`src/rtl/ins_buf_pkg.sv`:
```
// Shared constants, types and helpers for the instruction-buffer dispatch controller.
package ins_buf_pkg;

  localparam int DEPTH           = 16;
  localparam int ADDR_W          = 5;
  localparam int OCC_W           = $clog2(DEPTH) + 1;
  localparam int STALL_EXIT_FREE = 4;
  localparam int FLUSH_CYCLES    = 2;

  typedef logic [ADDR_W-1:0] slot_addr_t;
  typedef logic [OCC_W-1:0]  occ_t;

  localparam slot_addr_t NO_SLOT = 5'd31;

  typedef enum logic [1:0] {
    RUN   = 2'd0,
    STALL = 2'd1,
    FLUSH = 2'd2
  } disp_state_t;

  function automatic logic [2:0] popcount4(input logic [3:0] v);
    popcount4 = {2'b00, v[0]} + {2'b00, v[1]} + {2'b00, v[2]} + {2'b00, v[3]};
  endfunction

endpackage

```
`src/rtl/ins_grant_prefix.sv`:
```
// In-order 4-lane grant selection with prefix-sum slot addressing.
// A free budget of zero suppresses every grant and leaves all lanes at NO_SLOT.
module ins_grant_prefix
  import ins_buf_pkg::*;
(
  input  logic [3:0]  ins_new_vld,
  input  logic [4:0]  base,
  input  logic [4:0]  free,
  output logic [3:0]  ins_grant,
  output logic [19:0] ins_new_addr
);

  logic [2:0] taken_s;
  logic       blocked_s;

  // Walk lanes oldest-first; the first valid lane that misses blocks all younger lanes.
  always_comb begin
    taken_s      = 3'd0;
    blocked_s    = 1'b0;
    ins_grant    = 4'b0000;
    ins_new_addr = {4{NO_SLOT}};
    for (int i = 0; i < 4; i++) begin
      if (ins_new_vld[i] && !blocked_s && ({2'b00, taken_s} < free)) begin
        ins_grant[i]            = 1'b1;
        ins_new_addr[i*5 +: 5]  = base + {2'b00, taken_s};
        taken_s                 = taken_s + 3'd1;
      end else begin
        blocked_s = blocked_s | ins_new_vld[i];
      end
    end
  end

endmodule

```
`src/rtl/ins_buffer_dispatch_ctrl.sv`:
```
// Dispatch controller for the 16-entry collapsing instruction buffer: grants,
// slot addresses, occupancy tracking, stall and post-flush recovery.
module ins_buffer_dispatch_ctrl
  import ins_buf_pkg::*;
(
  input  logic        clk,
  input  logic        rst_n,
  input  logic        flush,
  input  logic [3:0]  ins_new_vld,
  input  logic [3:0]  ins_out,
  output logic [3:0]  ins_grant,
  output logic [19:0] ins_new_addr,
  output logic        stall,
  output logic [4:0]  occupancy,
  output logic        full,
  output logic        empty,
  output logic        underflow_err
);

  localparam occ_t       DEPTH_C    = 5'd16;
  localparam occ_t       EXIT_C     = 5'd4;
  localparam logic [1:0] CNT_LOAD_C = 2'd1;

  disp_state_t state_r, state_next_s;
  occ_t        occupancy_r, occ_next_s;
  logic [1:0]  flush_cnt_r, flush_cnt_next_s;
  logic        stall_r;
  logic        underflow_err_r;

  logic [2:0]  out_sum_s;
  occ_t        out_eff_s;
  logic        underflow_s;
  occ_t        base_s;
  occ_t        free_s;
  occ_t        free_eff_s;
  logic        grant_en_s;
  logic [3:0]  grant_s;
  logic        blocked_s;

  // Issued-entry count, clamped to occupancy so the counter can never wrap.
  always_comb begin
    if (state_r == FLUSH) begin
      out_sum_s = 3'd0;
    end else begin
      out_sum_s = popcount4(ins_out);
    end
    if ({2'b00, out_sum_s} > occupancy_r) begin
      underflow_s = 1'b1;
      out_eff_s   = occupancy_r;
    end else begin
      underflow_s = 1'b0;
      out_eff_s   = {2'b00, out_sum_s};
    end
    base_s = occupancy_r - out_eff_s;
    free_s = DEPTH_C - base_s;
  end

  // Grants are only offered in RUN, outside reset and with no flush pending.
  always_comb begin
    grant_en_s = rst_n && !flush && (state_r == RUN);
    if (grant_en_s) begin
      free_eff_s = free_s;
    end else begin
      free_eff_s = 5'd0;
    end
  end

  ins_grant_prefix u_grant_prefix (
    .ins_new_vld  (ins_new_vld),
    .base         (base_s),
    .free         (free_eff_s),
    .ins_grant    (grant_s),
    .ins_new_addr (ins_new_addr)
  );

  assign blocked_s = |(ins_new_vld & ~grant_s);

  // Next state, next occupancy and flush-recovery counter.
  always_comb begin
    state_next_s     = state_r;
    occ_next_s       = occupancy_r;
    flush_cnt_next_s = flush_cnt_r;
    if (flush) begin
      state_next_s     = FLUSH;
      occ_next_s       = 5'd0;
      flush_cnt_next_s = CNT_LOAD_C;
    end else begin
      case (state_r)
        RUN: begin
          occ_next_s = base_s + {2'b00, popcount4(grant_s)};
          if (blocked_s) begin
            state_next_s = STALL;
          end else begin
            state_next_s = RUN;
          end
        end
        STALL: begin
          occ_next_s = base_s;
          if ((DEPTH_C - base_s) >= EXIT_C) begin
            state_next_s = RUN;
          end else begin
            state_next_s = STALL;
          end
        end
        FLUSH: begin
          occ_next_s = 5'd0;
          if (flush_cnt_r == 2'd0) begin
            state_next_s = RUN;
          end else begin
            flush_cnt_next_s = flush_cnt_r - 2'd1;
          end
        end
        default: begin
          state_next_s     = RUN;
          occ_next_s       = 5'd0;
          flush_cnt_next_s = 2'd0;
        end
      endcase
    end
  end

  // State register; stall tracks whether the next state withholds grants.
  always_ff @(posedge clk or negedge rst_n) begin
    if (!rst_n) begin
      state_r <= RUN;
      stall_r <= 1'b0;
    end else begin
      state_r <= state_next_s;
      stall_r <= (state_next_s != RUN);
    end
  end

  // Occupancy, flush counter and sticky underflow flag.
  always_ff @(posedge clk or negedge rst_n) begin
    if (!rst_n) begin
      occupancy_r     <= 5'd0;
      flush_cnt_r     <= 2'd0;
      underflow_err_r <= 1'b0;
    end else begin
      occupancy_r     <= occ_next_s;
      flush_cnt_r     <= flush_cnt_next_s;
      underflow_err_r <= underflow_err_r | underflow_s;
    end
  end

  assign ins_grant     = grant_s;
  assign stall         = stall_r;
  assign occupancy     = occupancy_r;
  assign full          = (occupancy_r == DEPTH_C);
  assign empty         = (occupancy_r == 5'd0);
  assign underflow_err = underflow_err_r;

endmodule

```
`config.mk`:
```
export PLATFORM = asap7
export DESIGN_NAME = ins_buffer_dispatch_ctrl
export DESIGN_NICKNAME = d
export VERILOG_FILES = /design/src/rtl/ins_buf_pkg.sv /design/src/rtl/ins_grant_prefix.sv /design/src/rtl/ins_buffer_dispatch_ctrl.sv
export SDC_FILE = /design/constraint.sdc
export NUM_CORES = 1
export LEC_CHECK = 0
export BUFFER_PORTS_ARGS = -buffer_cell BUFx2_ASAP7_75t_R
export CAP_MARGIN = 20
export CORE_MARGIN = 2
export CORE_UTILIZATION = 56
export CORNER = WC
export DETAILED_ROUTE_END_ITERATION = 10
export PLACE_DENSITY = 0.82
export SYNTH_ARGS = -nofsm -noshare
export SYNTH_HDL_FRONTEND = slang
export SYNTH_SLANG_ARGS = --single-unit
```
`constraint.sdc`:
```
# times in ps, capacitances in fF
create_clock -name clk -period 1430 [get_ports clk]
set_clock_uncertainty 20 [all_clocks]
set_input_delay 214.5 -clock clk [delete_from_list [all_inputs] [get_ports clk]]
set_output_delay 214.5 -clock clk [all_outputs]
set_load 2 [all_outputs]
```
`asap7_excerpts/config.mk`:
```
# Excerpt of asap7/config.mk
# The design's config.mk overrides what is set with ?=.
export DONT_USE_CELLS          = *x1p*_ASAP7* *xp*_ASAP7*
export DONT_USE_CELLS          += SDF* ICG*
export IO_PLACER_H             ?= M4
export IO_PLACER_V             ?= M5
export MIN_ROUTING_LAYER       ?= M2
export MIN_CLK_ROUTING_LAYER   ?= M4
export MAX_ROUTING_LAYER       ?= M7
```
`asap7_excerpts/tech.lef`:
```
# Excerpt of asap7/lef/asap7_tech_1x_201209.lef
LAYER M2
  TYPE ROUTING ;
  DIRECTION HORIZONTAL ;
  WIDTH 0.018 ;
  PITCH 0.045 0.036 ;
END M2
LAYER M3
  TYPE ROUTING ;
  DIRECTION VERTICAL ;
  PITCH 0.036 ;
  WIDTH 0.018 ;
END M3
LAYER M4
  TYPE ROUTING ;
  DIRECTION HORIZONTAL ;
  PITCH 0.048 ;
  WIDTH 0.024 ;
END M4
LAYER M5
  TYPE ROUTING ;
  DIRECTION VERTICAL ;
  PITCH 0.048 ;
  WIDTH 0.024 ;
END M5
LAYER M6
  TYPE ROUTING ;
  DIRECTION HORIZONTAL ;
  PITCH 0.064 ;
  WIDTH 0.032 ;
END M6
LAYER M7
  TYPE ROUTING ;
  DIRECTION VERTICAL ;
  PITCH 0.064 ;
  WIDTH 0.032 ;
  TYPE ROUTING ;
  DIRECTION VERTICAL ;
END M7
# Excerpt of asap7/lef/asap7sc7p5t_28_R_1x_220121a.lef
SITE asap7sc7p5t
  CLASS CORE ;
  SIZE 0.054 BY 0.270 ;
END asap7sc7p5t
```
`asap7_excerpts/setRC.tcl`:
```
# Excerpt of asap7/setRC.tcl
# Resistance in kohm and capacitance in fF, per um of wire. Final timing uses extracted values instead.
set_layer_rc -layer M2 -resistance 4.62311E-02 -capacitance 1.84542E-01
set_layer_rc -layer M3 -resistance 3.63251E-02 -capacitance 1.53955E-01
set_layer_rc -layer M4 -resistance 2.03083E-02 -capacitance 1.89434E-01
set_layer_rc -layer M5 -resistance 1.93005E-02 -capacitance 1.71593E-01
set_layer_rc -layer M6 -resistance 1.18619E-02 -capacitance 1.76146E-01
set_layer_rc -layer M7 -resistance 1.25311E-02 -capacitance 1.47030E-01
set_wire_rc -signal -resistance 3.23151E-02 -capacitance 1.73323E-01
set_wire_rc -clock -resistance 5.13971E-02 -capacitance 1.44549E-01
```
`asap7_excerpts/cells.lib`:
```
/* Excerpt of the cell library that the flow read, with its values unchanged. Cells: for some kinds
   of gate, the type with the most total area after synthesis of the first run. It also covers part
   of the worst setup path after layout of the first run. Delay tables are given for some arcs of
   that path, cut to the rows and columns near its slews and loads. Where several tables fit an
   arc's edges, the slowest sets its delay; tables that set no delay on this path are left out. All
   files have the units and conditions of the first. Other cells, attributes and tables are omitted.
   */
/* asap7/lib/NLDM/asap7sc7p5t_AO_RVT_SS_nldm_211120.lib.gz */
library (asap7sc7p5t_AO_RVT_SS_nldm_211120) {
  delay_model : table_lookup;
  capacitive_load_unit (1,ff);
  leakage_power_unit : "1pW";
  time_unit : "1ps";
  voltage_unit : "1V";
  nom_temperature : 100;
  nom_voltage : 0.63;
  operating_conditions (PVT_0P63V_100C) {
    process : 1;
    temperature : 100;
    voltage : 0.63;
  }
  lu_table_template (delay_template_7x7_x1) {
    variable_1 : input_net_transition;
    variable_2 : total_output_net_capacitance;
  }
  cell (AO211x2_ASAP7_75t_R) {
    area : 0.23328;
    pin (Y) {
      direction : output;
      function : "(A1 * A2) + (B) + (C)";
      timing () {
        related_pin : "C";
        timing_sense : positive_unate;
        timing_type : combinational;
        when : "(A1 * !A2 * !B)";
        cell_fall (delay_template_7x7_x1) {
          index_1 ("10, 20, 40");
          index_2 ("1.44, 2.88");
          values ( \
            "35.7212, 41.0149", \
            "38.1993, 43.502", \
            "43.6756, 48.9364" \
          );
        }
      }
    }
    pin (A1) {
      direction : input;
      capacitance : 0.843544;
    }
    pin (A2) {
      direction : input;
      capacitance : 0.793978;
    }
    pin (B) {
      direction : input;
      capacitance : 0.768002;
    }
    pin (C) {
      direction : input;
      capacitance : 0.807729;
    }
  }
}
/* asap7/lib/NLDM/asap7sc7p5t_SEQ_RVT_SS_nldm_220123.lib */
library (asap7sc7p5t_SEQ_RVT_SS_nldm_220123) {
  cell (DFFASRHQNx1_ASAP7_75t_R) {
    area : 0.37908;
    leakage_power () {
      value : 4004.39;
    }
    pin (QN) {
      direction : output;
      function : "IQN";
    }
    pin (CLK) {
      direction : input;
      capacitance : 0.433982;
    }
    pin (D) {
      direction : input;
      capacitance : 0.527811;
    }
    pin (RESETN) {
      direction : input;
      capacitance : 0.704025;
    }
    pin (SETN) {
      direction : input;
      capacitance : 1.02641;
    }
    ff (IQN,IQNN) {
      clear : "!SETN";
      clocked_on : "CLK";
      next_state : "!D";
      preset : "!RESETN";
    }
  }
}
/* asap7/lib/NLDM/asap7sc7p5t_SIMPLE_RVT_SS_nldm_211120.lib.gz */
library (asap7sc7p5t_SIMPLE_RVT_SS_nldm_211120) {
  lu_table_template (delay_template_7x7_x1) {
    variable_1 : input_net_transition;
    variable_2 : total_output_net_capacitance;
  }
  cell (AND2x2_ASAP7_75t_R) {
    area : 0.08748;
    leakage_power () {
      value : 2258.46;
    }
    pin (Y) {
      direction : output;
      function : "(A * B)";
    }
    pin (A) {
      direction : input;
      capacitance : 0.447496;
    }
    pin (B) {
      direction : input;
      capacitance : 0.490388;
    }
  }
  cell (AND3x2_ASAP7_75t_R) {
    area : 0.10206;
    pin (Y) {
      direction : output;
      function : "(A * B * C)";
      timing () {
        related_pin : "A";
        timing_sense : positive_unate;
        timing_type : combinational;
        cell_rise (delay_template_7x7_x1) {
          index_1 ("40, 80");
          index_2 ("1.44, 2.88");
          values ( \
            "49.6849, 56.2925", \
            "60.5579, 67.3084" \
          );
        }
      }
    }
    pin (A) {
      direction : input;
      capacitance : 0.548068;
    }
    pin (B) {
      direction : input;
      capacitance : 0.509482;
    }
    pin (C) {
      direction : input;
      capacitance : 0.542222;
    }
  }
  cell (NAND2x1_ASAP7_75t_R) {
    area : 0.08748;
    leakage_power () {
      value : 1019.9;
    }
    pin (Y) {
      direction : output;
      function : "(!A) + (!B)";
      timing () {
        related_pin : "B";
        timing_sense : negative_unate;
        timing_type : combinational;
        cell_fall (delay_template_7x7_x1) {
          index_1 ("5, 10, 20, 40");
          index_2 ("1.44, 2.88");
          values ( \
            "12.295, 18.7377", \
            "13.9157, 20.2713", \
            "17.3212, 23.6727", \
            "22.6604, 30.5918" \
          );
        }
      }
    }
    pin (A) {
      direction : input;
      capacitance : 0.924899;
    }
    pin (B) {
      direction : input;
      capacitance : 0.924444;
    }
  }
  cell (OR3x1_ASAP7_75t_R) {
    area : 0.08748;
    pin (Y) {
      direction : output;
      function : "(A) + (B) + (C)";
      timing () {
        related_pin : "C";
        timing_sense : positive_unate;
        timing_type : combinational;
        cell_fall (delay_template_7x7_x1) {
          index_1 ("10, 20, 40, 80");
          index_2 ("0.72, 1.44, 2.88");
          values ( \
            "44.2832, 49.8127, 58.8612", \
            "46.2898, 51.8108, 60.8392", \
            "49.9615, 55.4759, 64.4735", \
            "55.8616, 61.5917, 70.8082" \
          );
        }
      }
    }
    pin (A) {
      direction : input;
      capacitance : 0.549179;
    }
    pin (B) {
      direction : input;
      capacitance : 0.510903;
    }
    pin (C) {
      direction : input;
      capacitance : 0.511424;
    }
  }
  cell (XNOR2x2_ASAP7_75t_R) {
    area : 0.16038;
    leakage_power () {
      value : 3279.96;
    }
    pin (Y) {
      direction : output;
      function : "(A * B) + (!A * !B)";
    }
    pin (A) {
      direction : input;
      capacitance : 0.902191;
    }
    pin (B) {
      direction : input;
      capacitance : 0.858791;
    }
  }
  cell (XOR2x2_ASAP7_75t_R) {
    area : 0.16038;
    pin (Y) {
      direction : output;
      function : "(A * !B) + (!A * B)";
      timing () {
        related_pin : "B";
        timing_sense : negative_unate;
        timing_type : combinational;
        when : "A";
        cell_fall (delay_template_7x7_x1) {
          index_1 ("10, 20, 40");
          index_2 ("1.44, 2.88");
          values ( \
            "40.7506, 45.2724", \
            "43.2562, 47.7853", \
            "47.7712, 52.3028" \
          );
        }
      }
    }
    pin (A) {
      direction : input;
      capacitance : 0.847255;
    }
    pin (B) {
      direction : input;
      capacitance : 0.901156;
    }
  }
}
```
---- Cells and area after synthesis of the first run, for the excerpt's cell types ----
cells by type
  cell type         count  area of all instances (µm²)
  DFFASRHQNx1       11     4.170
  NAND2x1           24     2.100
  AND2x2            21     1.837
  XNOR2x2           10     1.604
  OR3x1             16     1.400
  AO211x2           3      0.700
  XOR2x2            4      0.642
  AND3x2            1      0.102
  other types (32)  141    14.580
  all cells         231    27.133

---- Worst setup path after layout of the first run, arc by arc ----
Loads are pin plus wire capacitance. Wire resistance can move a delay away from a plain table lookup.
launch
  path type ............................... input-to-output
  arrival at the input port ............... 214.5 ps
arcs
  cell type  timing arc  edge in and out  wire delay to the input (ps)  slew at the input (ps)  output load (fF)  cell delay (ps)
  BUFx2      A to Y      fall to fall     0.0                           0.1                     1.87              27.4
  FAx1       B to CON    fall to rise     0.1                           17.2                    3.43              69.8
  FAx1       CON to SN   rise to fall     0.0                           126.7                   0.67              37.3
  BUFx3      A to Y      fall to fall     0.1                           44.9                    3.54              42.9
  BUFx2      A to Y      fall to fall     0.3                           20.4                    2.69              37.1
  OR3x1      C to Y      fall to fall     0.2                           21.3                    2.87              60.9
  OR3x1      C to Y      fall to fall     0.2                           42.1                    2.59              62.9
  AND4x1     B to Y      fall to fall     0.3                           39.4                    2.18              41.0
  OR4x1      C to Y      fall to fall     0.1                           27.9                    2.28              72.1
  AO211x2    C to Y      fall to fall     0.2                           39.9                    2.58              47.7
  AO32x2     B2 to Y     fall to fall     0.3                           23.2                    3.94              69.1
  OA211x2    B to Y      fall to fall     0.5                           37.0                    1.54              63.9
  NOR2x1     A to Y      fall to rise     0.1                           24.5                    1.20              22.5
  XNOR2x2    B to Y      rise to rise     0.2                           32.9                    1.06              39.8
  NAND2x1    B to Y      rise to fall     0.1                           17.4                    1.89              18.3
  FAx1       A to CON    fall to rise     0.2                           31.3                    1.60              48.1
  AND3x2     A to Y      rise to rise     0.2                           77.3                    1.94              62.1
  XOR2x2     B to Y      rise to fall     0.1                           27.7                    0.59              42.3
  OR3x1      C to Y      fall to fall     0.0                           14.8                    0.66              44.8
  BUFx2      A to Y      fall to fall     0.1                           18.3                    2.30              35.0
at the end point
  arrival time ............................ 1,163.3 ps
  required time ........................... 1,195.5 ps
  path slack .............................. 32.2 ps

==> summary by stage, run 1 <==
Layout
The area overhead of the layout relative to synthesis is 19.3%. The most common cell after layout, fill and taps aside is BUFx2. After the last flow step, the layout net total stands at 307. The sequential cell area in the final layout is 4.17 um^2. The layout has 271 filler cells.

The ratio of cells with drive above 1 in the final layout is 44.3%. The combined area of the multi-input logic cells is 20.8 um^2. The count of antenna diodes in the layout is 0. In the layout the commonest cells are BUFx2, NAND2x1, INVx1. The final standard cell area without fillers is 32.4 um^2.

Logic synthesis
The mean instance size in the synthesized netlist is 0.117 um^2. The parity-gate share of the synthesized area counting xor and xnor cells is 8.28%. The synthesized netlist devotes 4.51% of its cell area to adder and majority cells. Of the total synthesized cell area, the portion taken by AND, OR, NAND and NOR gates is 34.4%. The synthesized-area fraction occupied by ao, oa, aoi and oai cells is 29.6%.

The synthesized flop and latch total is 11. The warning count from the yosys run is 1. In this run, distinct cell masters in the synthesized netlist total 40. Sequential cells were found to cover 15.4% of the synthesized design area. The cell count after synthesis is 231. The cell area that synthesis handed to floorplanning was 27.1 um^2. By area, the combinational part of the netlist is dominated by simple AND/OR/NAND/NOR gates.

Global routing
The overall fraction of global-route tracks in use is 6.20%. The number of global-route vias before repair is 2157. The largest net degree at the start of global routing is 13. The first-pass GRT wire length is 1010 um. After global routing the overflow that remains totals 0.

Clock network
The CTS sink count is 11. No sink is reached through more buffers than the 2 on the longest clock path. TritonCTS built the clock tree. The clock-pin slew of the registers on the worst-case setup and hold paths is 31 ps. The clock insertion delay at the later pin of the skew report is 58 ps. CTS built an H-tree with a depth of 1.

Clock tree synthesis inserted a total of 3 buffers. The cell sitting at the root of the clock tree is a BUFx2.

Timing
The number of max-slew violations in the final report is 0. The final number of hold-violating endpoints is 0. The worst path uses 97.7% of the clock period. Timing would allow up to 715 MHz. Measured against its own limit, the worst slew margin works out to 47.9%.

The slew at the pin with the worst max-slew slack is 167 ps. The shortest period the worst path allows is 1398 ps. Setup violations remaining at the end of the flow were counted as 0. The setup slack of the critical path after layout is 32.2 ps.

The final sum of negative setup slack is 0 ps. Setup repair after global routing left no endpoint under its margin.

Power and ir drop
The worst ir drop on vdd is 278 uV. In this run the static leakage power is 393 nW. The net switching power figure is 0.0148 mW. The register share of total power is 18.8%. In this run the power density over the cells is 1030 mW/mm^2. The logic gate share of total power is 68.1%. The switching power as a share of total power is 44.3%. The clock network accounts for 13.1% of the total power. The internal power is 0.0182 mW.

Place
Timing analysis after detailed placement gives a worst setup slack of -63.3 ps. The sum of net half-perimeters after detailed placement is 526 um. The routability-driven placement congestion ratio is 0.594. During placement, the flow inserted port buffers numbering 43. The placed instances occupy a cell area of 31.7 um^2.

Critical path
Of all nets on the critical path, the largest fanout is 5. The nature of the critical path endpoint is a primary output. STA puts the critical path data arrival time at 1163 ps. The sort of element at the start of the critical path is a primary input. The worst setup path is of the primary input to primary output kind. At the worst endpoint, the required time is 1196 ps.

Routing
After detailed routing, the average wire length per cell comes to 1.84 um. The aggregate routed wire length is 624 um. The via density per instance is 7.11. The number of DRC markers after the initial detailed-route iteration is 62. The number of detailed-routing iterations run before antenna repair is 4. In the routed design, unresolved DRC markers number 0.

The total number of vias is 2410. The number of routed nets with antenna violations is 0.

Floorplan
The floorplan step set the die width to 11.0 um. The floorplan step defined a die boundary enclosing 120 um^2. The chip height is 11.0 um. For this design the top-level I/O count stands at 44.

Once the floorplan was initialized, standard cells occupied 58.6% of the core. The floorplan has 25 rows. The core region is 46.3 um^2.

Status
The run finished with clean final reports.

Job
Across the run, the number of max-cap violations was 0.

Min path
In this run the worst hold path is classified as register to register.
[final timing paths]
kind | startpoint | depth (start not counted) | slack (ps) | to
max in group asynchronous | rst_n | 1 | 1229 | occupancy[2]
max | ins_out[3] | 19 | 32 | ins_new_addr[18]
min in group asynchronous | rst_n | 1 | 135 | underflow_err
max reg2reg | state_r[0] | 22 | 242 | occupancy[4]
min | underflow_err | 1 | 61 | underflow_err
min reg2reg | underflow_err | 1 | 61 | underflow_err
[state kept, by name, summed over array words and instances, names as in the netlist]
name	flops
flush_cnt_r	2
state_r	2
occupancy	5
stall	1
underflow_err	1
[per-stage QoR]
| stage | utilization [%] | instances | hold WS [ps] | power, mW |
|---|---|---|---|---|
| after floorplan | - | 241 | 58.2 | 0.0256 |
| after global placement | 68.4 | 330 | 62.4 | 0.0285 |
| after detailed placement | 68.4 | 330 | 62.0 | 0.0287 |
| after CTS | 69.4 | 336 | 61.7 | 0.0333 |
| after global routing | 69.9 | 339 | 65.4 | 0.0347 |
| final | 69.9 | 339 | 61.1 | 0.0333 |
[per-layer routing]
metal	routed length (um)	track usage (%)	vias to the layer above
M5	31	1.87	0
M6	0	0	0
M3	308	12.6	182
M4	75	1.55	35
M2	209	13.8	1289
M1	-	-	904
M7	0	0	-
[cell type report]
cell class | count | share of cell area [%]
Tap cell | 50 | 4.50
Clock buffer | 4 | 0.901
Timing Repair Buffer | 53 | 12.0
Multi-Input combinational cell | 183 | 64.4
Tie cell | 11 | 1.49
Sequential cell | 11 | 12.9
Inverter | 27 | 3.83
[Yosys cell counts]
cell type	number	area, um^2
OR3x1	16	1.40
AO211x2	3	0.700
AOI211x1	2	0.350
INVx2	4	0.233
XNOR2x2	10	1.60
BUFx2	4	0.292
NOR3x1	1	0.160
AO31x2	1	0.233
NAND3x2	1	0.292
AO21x1	17	1.49
AND5x1	2	0.233
NOR2x1	7	0.612
AO32x1	6	0.700
AO221x1	2	0.292
AO22x1	1	0.131
XOR2x2	4	0.642
AOI22x1	3	0.437
INVx1	23	1.01
AND3x2	1	0.102
OR5x1	2	0.233
AND3x1	10	0.875
OR2x2	5	0.437
OA22x2	1	0.146
AND4x1	4	0.408
OR4x1	2	0.204
AND5x2	1	0.292
BUFx3	3	0.262
OA31x2	3	0.656
OAI21x1	6	0.700
OA211x2	3	0.350
OA21x2	11	1.12
NAND3x1	1	0.160
TIEHIx1	1	0.0437
AO32x2	1	0.131
FAx1	6	1.22
NAND2x1	24	2.10
DFFASRHQNx1	11	4.17
AND2x2	21	1.84
AOI21x1	5	0.583
BUFx6f	2	0.292
[cells by family (layout without fill, tap and decap cells)]
group,count (synthesis),count (layout)
AOI/OAI and AO/OA,65,65
xor gates and xnor gates,14,14
adders and majority gates,6,6
buffers and inverters,36,84
DFF,11,11
other,1,11
and+or+nand+nor,98,98
[power groups by stage]
stage          combinational [mW]  sequential (mW)  clock (mW)
2_1_floorplan              0.0196          0.00599           0
3_3_place_gp               0.0222          0.00635           0
3_5_place_dp               0.0223          0.00638           0
4_1_cts                    0.0226          0.00625     0.00443
5_1_grt                    0.0237          0.00630     0.00467
6_report                   0.0227          0.00626     0.00438
[critical path: stages]
cell,delay (ps)
BUFx2,27
FAx1,107
BUFx3,43
BUFx2,37
OR3x1,61
OR3x1,63
AND4x1,41
OR4x1,72
AO211x2,48
AO32x2,69
OA211x2,64
NOR2x1,23
XNOR2x2,40
NAND2x1,18
FAx1,48
AND3x2,62
XOR2x2,42
OR3x1,45
BUFx2,35
[what timing repair did]
| item | 4_1_cts | 5_1_grt |
|---|---|---|
| endpoints found under the setup margin | 6 | 1 |
| hold buffers | 0 | 0 |
| setup buffers | 2 | 3 |
| resized for setup | 0 | 1 |
| pin swaps | 1 | 2 |
No activity file was read; power rests on OpenSTA's default activity.
==> inputs of run 2 (changes only) <==
CORE_UTILIZATION = 61   (was 56)
GPL_TIMING_DRIVEN = 0   (was not set)
PLACE_DENSITY = 0.88   (was 0.82)
clock period = 1730 ps   (was 1430 ps; I/O delays follow)
==> summary by stage, run 2 (same netlist as run 1, synthesis figures left out) <==
Status
The flow ran to the end, and the final reports show no timing, DRC or antenna violations.

Critical path
The worst-case register-to-register setup slack is 564 ps. At the worst endpoint, the required time is 1451 ps. In this run the critical register-to-register path is captured at occupancy[4]. The maximum fanout along the worst path is 8. The startpoint identified for the worst register-to-register timing path is state_r[1]. The worst setup path is of the primary input to primary output kind. The critical path starts at ins_out[0]. The nature of the critical path endpoint is a primary output. The length in cells of the worst reg-to-reg path is 23. STA puts the critical path data arrival time at 1312 ps. The capture point of the worst path is ins_new_addr[18]. The sort of element at the start of the critical path is a primary input.

Layout
The most common cell after layout, fill and taps aside is BUFx2. The top cell types in the final layout, fill and taps aside, are BUFx2, NAND2x1, INVx1. In the final design database the tool counted 306 nets. The repair_antennas step left the layout with diodes totalling 0. The number of flip-flops under the largest register name is 5. The ratio of cells with drive above 1 in the final layout is 43.8%. The area overhead of the layout relative to synthesis is 19.4%.

Clock network
In this run the number of H-tree levels came out at 1. The TritonCTS clock tree is done. The maximum number of buffers from clock root to sink is 2. The number of hold buffers added after cts is 0.

Buffers added to address setup during post-CTS repair amount to 0. In this run the clock root is driven by a BUFx2. The number of buffers created by CTS is 3. The number of gates given a new drive strength after cts is 0.

The clock-pin slew of the registers on the worst-case setup and hold paths is 30 ps. The clock insertion delay at the later pin of the skew report is 58 ps. The clock drives 11 sinks.

Routing
The first TritonRoute pass finished after 4 iterations. The number of routed nets with antenna violations is 0. Dividing the detail-routed wire length by the instance count gives 1.85 um. The detailed-route DRC error count is 0. The aggregate routed wire length is 622 um.

The first routing iteration left 77 violations. The total number of vias is 2419. In the routed layout, each cell is associated on average with a via count of 7.20.

Timing
The worst path in the final design needs a cycle of 1591 ps, including I/O delays and setup. Once routing completed, OpenROAD measured the worst setup slack at 139 ps. The final number of hold-violating endpoints came to 0.

At the pin with the least slew margin, the transition time is 277 ps. The final sum of negative setup slack is 0 ps. The portion of the clock cycle consumed by the worst path in the final layout is 92.0%. The number of max-slew violations in the final report is 0. Setup violations remaining at the end of the flow were counted as 0. Measured against its own limit, the worst slew margin works out to 13.3%.

Across all hold checks on the routed design, the worst slack comes to 61.5 ps. Setup repair after global routing left no endpoint under its margin. Derived from the worst setup path, the maximum achievable clock frequency is 628 MHz.

Floorplan
During I/O placement, the number of pins put on the boundary was 44. The starting density of the core is 63.6%. The die is 10.7 um tall. The x dimension of the die is 10.7 um.

The floorplan has 24 rows. The die covers 114 um^2. The core outline area is 42.7 um^2.

Global routing
The number of global-route vias before repair was 2167. The overall fraction of global-route tracks in use is 6.63%. The largest net degree at the start of global routing is 13. Summed over all layers, the global routing overflow is 0.

The first global-routing pass estimated 1000 um of wire.

Place
OpenSTA, run right after detailed placement, puts the worst setup slack at 155 ps. The wire-length estimate of the detail-placed layout is 515 um. In this run the tool buffered the top-level ports with 43 buffer cells. The routability-driven placement congestion ratio is 0.539.

Power and ir drop
Power spread over the standard cell area amounts to 857 mW/mm^2. The worst ir drop on vdd is 191 uV. The static leakage is 399 nW.

Job
Max-cap violations in this run came to 0.

Min path
The class of the tightest hold or removal check is register to register.
[run 2: cell types whose count changed in the layout (fill, tap and decap cells not counted), sizes merged]
cell / delta
BUF: -1
[run 2: where the power goes]
part	internal, mW	switching, mW	leakage, nW
clock	0.00182	0.00184	3.77
sequential	0.00453	0.000345	24.3
combinational	0.00873	0.0101	371
[run 2: layer usage]
layer	wire (um)	GRT usage, %	up-vias
M7	0	0	-
M6	0	0	0
M5	35	2.06	0
M4	65	1.72	40
M3	315	14.0	192
M2	205	14.2	1285
M1	-	-	902
[run 2: worst max-delay path, cell delays in order]
cell     delay, ps
BUFx2           27
FAx1           195
INVx2           59
AND3x2          59
OR4x1           80
AO21x1          45
AO32x1          53
BUFx6f          36
OR3x1           45
AO32x2          69
OA211x2         64
NOR2x1          21
XNOR2x2         40
NAND2x1         17
FAx1            49
AND3x1          62
XOR2x2          45
OR3x1           47
BUFx2           37
[run 2: worst min-delay path by stage]
stage	start	endpoint	cells past startpoint
after global placement	underflow_err	underflow_err	1
final	underflow_err	underflow_err	1
after CTS	underflow_err	underflow_err	1
after global routing	underflow_err	underflow_err	1
after floorplan	underflow_err	underflow_err	1
after detailed placement	underflow_err	underflow_err	1
[run 2: metrics by stage]
step	utilization (%)	instance area, um^2	std cells	total power [mW]
floorplan	-	27.6	241	0.0212
global placement	75.2	32.1	332	0.0239
detailed placement	75.2	32.1	332	0.0241
CTS	75.9	32.4	336	0.0277
global route	75.9	32.4	336	0.0289
finish	75.9	32.4	336	0.0278
[run 2: final cells by class]
cell class,count,area (um^2)
tie,11,0.481
multi-input combinational,183,20.8
tap,48,1.40
timing repair buffer,43,3.13
sequential,11,4.17
clock buffer,4,0.292
buffer,9,0.846
inverter,27,1.24
fill,254,10.3
==> inputs of run 3 (changes only) <==
BUFFER_PORTS_ARGS = -buffer_cell BUFx3_ASAP7_75t_R   (was -buffer_cell BUFx2_ASAP7_75t_R)
==> summary by stage, run 3 (same netlist as run 1, synthesis figures left out) <==
Clock network
The CTS sink count is 11. The total number of H-tree levels is 1. The number of gates resized after CTS was 0. For the worst-skew pair, the clock arrives at the later sink with an insertion delay of 58 ps. After clock tree synthesis, the flow added hold-fix buffers numbering 0. TritonCTS built the clock tree. Counting along the longest clock path gives a buffer depth of 2. In this run, CTS created clock tree buffers numbering 3. The clock-pin slew of the registers on the worst-case setup and hold paths is 28 ps. The cell sitting at the root of the clock tree is a BUFx2. The number of setup buffers added after CTS is 0.

Status
The run finished with clean final reports.

Routing
The highest layer touched by signal routing is M5. The first routing iteration left 43 violations. The routed wire length on M4 is 68 um. The via density per instance is 7.10. The detailed-route DRC error count is 0. The total number of vias is 2386.

In the detailed route, the total length drawn on M3 is 318 um. The number of detailed-routing iterations run before antenna repair is 4. Wires add up to 628 um. The count of nets left with antenna violations once routing finished came out at 0.

Dividing the detail-routed wire length by the instance count gives 1.87 um. The wire length the detailed router placed on M2 is 205 um.

Floorplan
The core outline area is 42.7 um^2. The top-level port count is 44. The x dimension of the die is 10.7 um. From bottom edge to top edge, the die measures 10.7 um. The initial utilization of the core area, before any placement, comes to 63.6%.

The floorplan die area is 114 um^2. The number of cell rows is 24.

Layout
The top cell types in the final layout, fill and taps aside, are BUFx3, NAND2x1, INVx1. The ratio of cells with drive above 1 in the final layout is 43.8%. The count of filler cells inserted in the layout is 243. Summing all flip-flop and latch instances after layout gives 4.17 um^2. The library cell used most frequently in the layout, excluding fill and tap cells, is BUFx3. Summing all multi-input logic gate instances after layout gives 20.8 um^2. The layout net count is 306. 0 antenna diodes ended up in the layout.

Compared with the post-synthesis result, the final layout area differs by 21.7%. After routing the design area is 33.0 um^2. The register with the most flip-flops in the layout has 5 of them.

Power and ir drop
The logic gate share of total power is 69.7%. The internal power is 0.0154 mW. The static leakage is 431 nW. The share of total power in the clock network is 12.8%. The worst-case IR drop observed on VDD is 264 uV. The switching power as a share of total power is 43.7%. The analysis attributes to net switching a power of 0.0123 mW. The register share of total power is 17.4%. The power per unit of standard cell area is 852 mW/mm^2.

Timing
Setup repair after global routing left no endpoint under its margin. The final number of setup-violating endpoints is 0. Derived from the worst setup path, the maximum achievable clock frequency is 635 MHz. After layout, the worst path uses 91.1% of the clock period. The shortest period the worst path allows is 1576 ps. At the pin with the least slew margin, the transition time is 280 ps. The final sum of negative setup slack is 0 ps.

The final number of hold-violating endpoints is 0. Headroom to the max-slew limit came out at 12.5%. The number of max-slew violations in the final report came to 0.

Global routing
The total overflow left after global routing is 0. Entering global routing, the biggest net connects 13 pins. Global routing used 6.75% of the available tracks. The first global-routing pass estimated 1010 um of wire. The number of global-route vias before repair came to 2185.

Place
In this run the tool buffered the top-level ports with 43 buffer cells. Routability-driven placement finished with a final weighted congestion of 0.542. The post-place instance area is 32.7 um^2.

Detailed placement finished with a half-perimeter wire length of 530 um.

Critical path
In this run the worst path has a maximum fanout of 8. The largest incremental delay on the critical path is 195 ps. The sort of element at the start of the critical path is a primary input. The critical path goes through BUFx3 > FAx1 > INVx2 > AND3x2 > OR4x1 > AO21x1 > AO32x1 > BUFx6f > OR3x1 > AO32x2 > OA211x2 > NOR2x1 > XNOR2x2 > NAND2x1 > FAx1 > AND3x1 > XOR2x2 > OR3x1 > BUFx3. At the worst endpoint, the required time is 1451 ps. The critical-path cell with the highest stage delay is FAx1. Data arrives at the worst endpoint at 1296 ps. The worst setup path is captured at a primary output. The setup path with the least slack is of type primary input to primary output.

Min path
The class of the tightest hold or removal check is register to register.

Job
Max-cap violations in this run came to 0.
-- run 3: cell count changes in the layout (fill, tap and decap cells not counted) --
cell | before | now
BUFx2 | 51 | 8
BUFx3 | 3 | 46
-- run 3: area by class of cell --
cell class | count | area share, %
Tap cell | 48 | 4.24
Inverter | 27 | 3.75
Tie cell | 11 | 1.46
Clock buffer | 4 | 0.883
Sequential cell | 11 | 12.6
Multi-Input combinational cell | 183 | 63.1
Buffer | 9 | 2.56
Timing Repair Buffer | 43 | 11.4
-- run 3: final timing paths --
kind / startpoint / to / slack [ps] / cells after the start
min in group asynchronous: rst_n / occupancy[3] / 174 / 1
worst max register to register: state_r[1] / occupancy[4] / 559 / 23
worst min register to register: underflow_err / underflow_err / 64 / 1
worst min-delay path: underflow_err / underflow_err / 64 / 1
max in group asynchronous: rst_n / occupancy[2] / 1497 / 1
worst max-delay path: ins_out[0] / ins_new_addr[18] / 154 / 19
-- run 3: stage by stage --
step           power, mW  utilization, %  cells  hold slack, ps  setup slack [ps]
2_1_floorplan     0.0212               -    241            58.2               273
3_3_place_gp      0.0243            76.7    332            61.9               172
3_5_place_dp      0.0245            76.7    332            63.6               165
4_1_cts           0.0281            77.4    336            63.3               164
5_1_grt           0.0292            77.4    336            67.8               131
6_report          0.0281            77.4    336            64.0               154
-- run 3: power by group through the flow --
stage,clock network (mW),logic [mW],registers [mW]
after floorplan,0,0.0162,0.00496
after global placement,0,0.0193,0.00499
after detailed placement,0,0.0195,0.00500
after CTS,0.00363,0.0196,0.00490
after global routing,0.00383,0.0205,0.00493
final,0.00361,0.0196,0.00491
-- run 3: per-layer routing --
layer,vias to the layer above,track usage [%]
M5,0,2.29
M7,-,0
M3,167,14.3
M2,1279,14.0
M1,902,-
M4,38,2.11
M6,0,0
-- run 3: worst max-delay path, delay by kind of cell --
| kind | cells | cell delay, ps |
|---|---|---|
| xor gates and xnor gates | 2 | 84 |
| adders and majority gates | 2 | 244 |
| AOI/OAI and AO/OA | 4 | 229 |
| and+or+nand+nor | 7 | 327 |
| buffers and inverters | 4 | 149 |
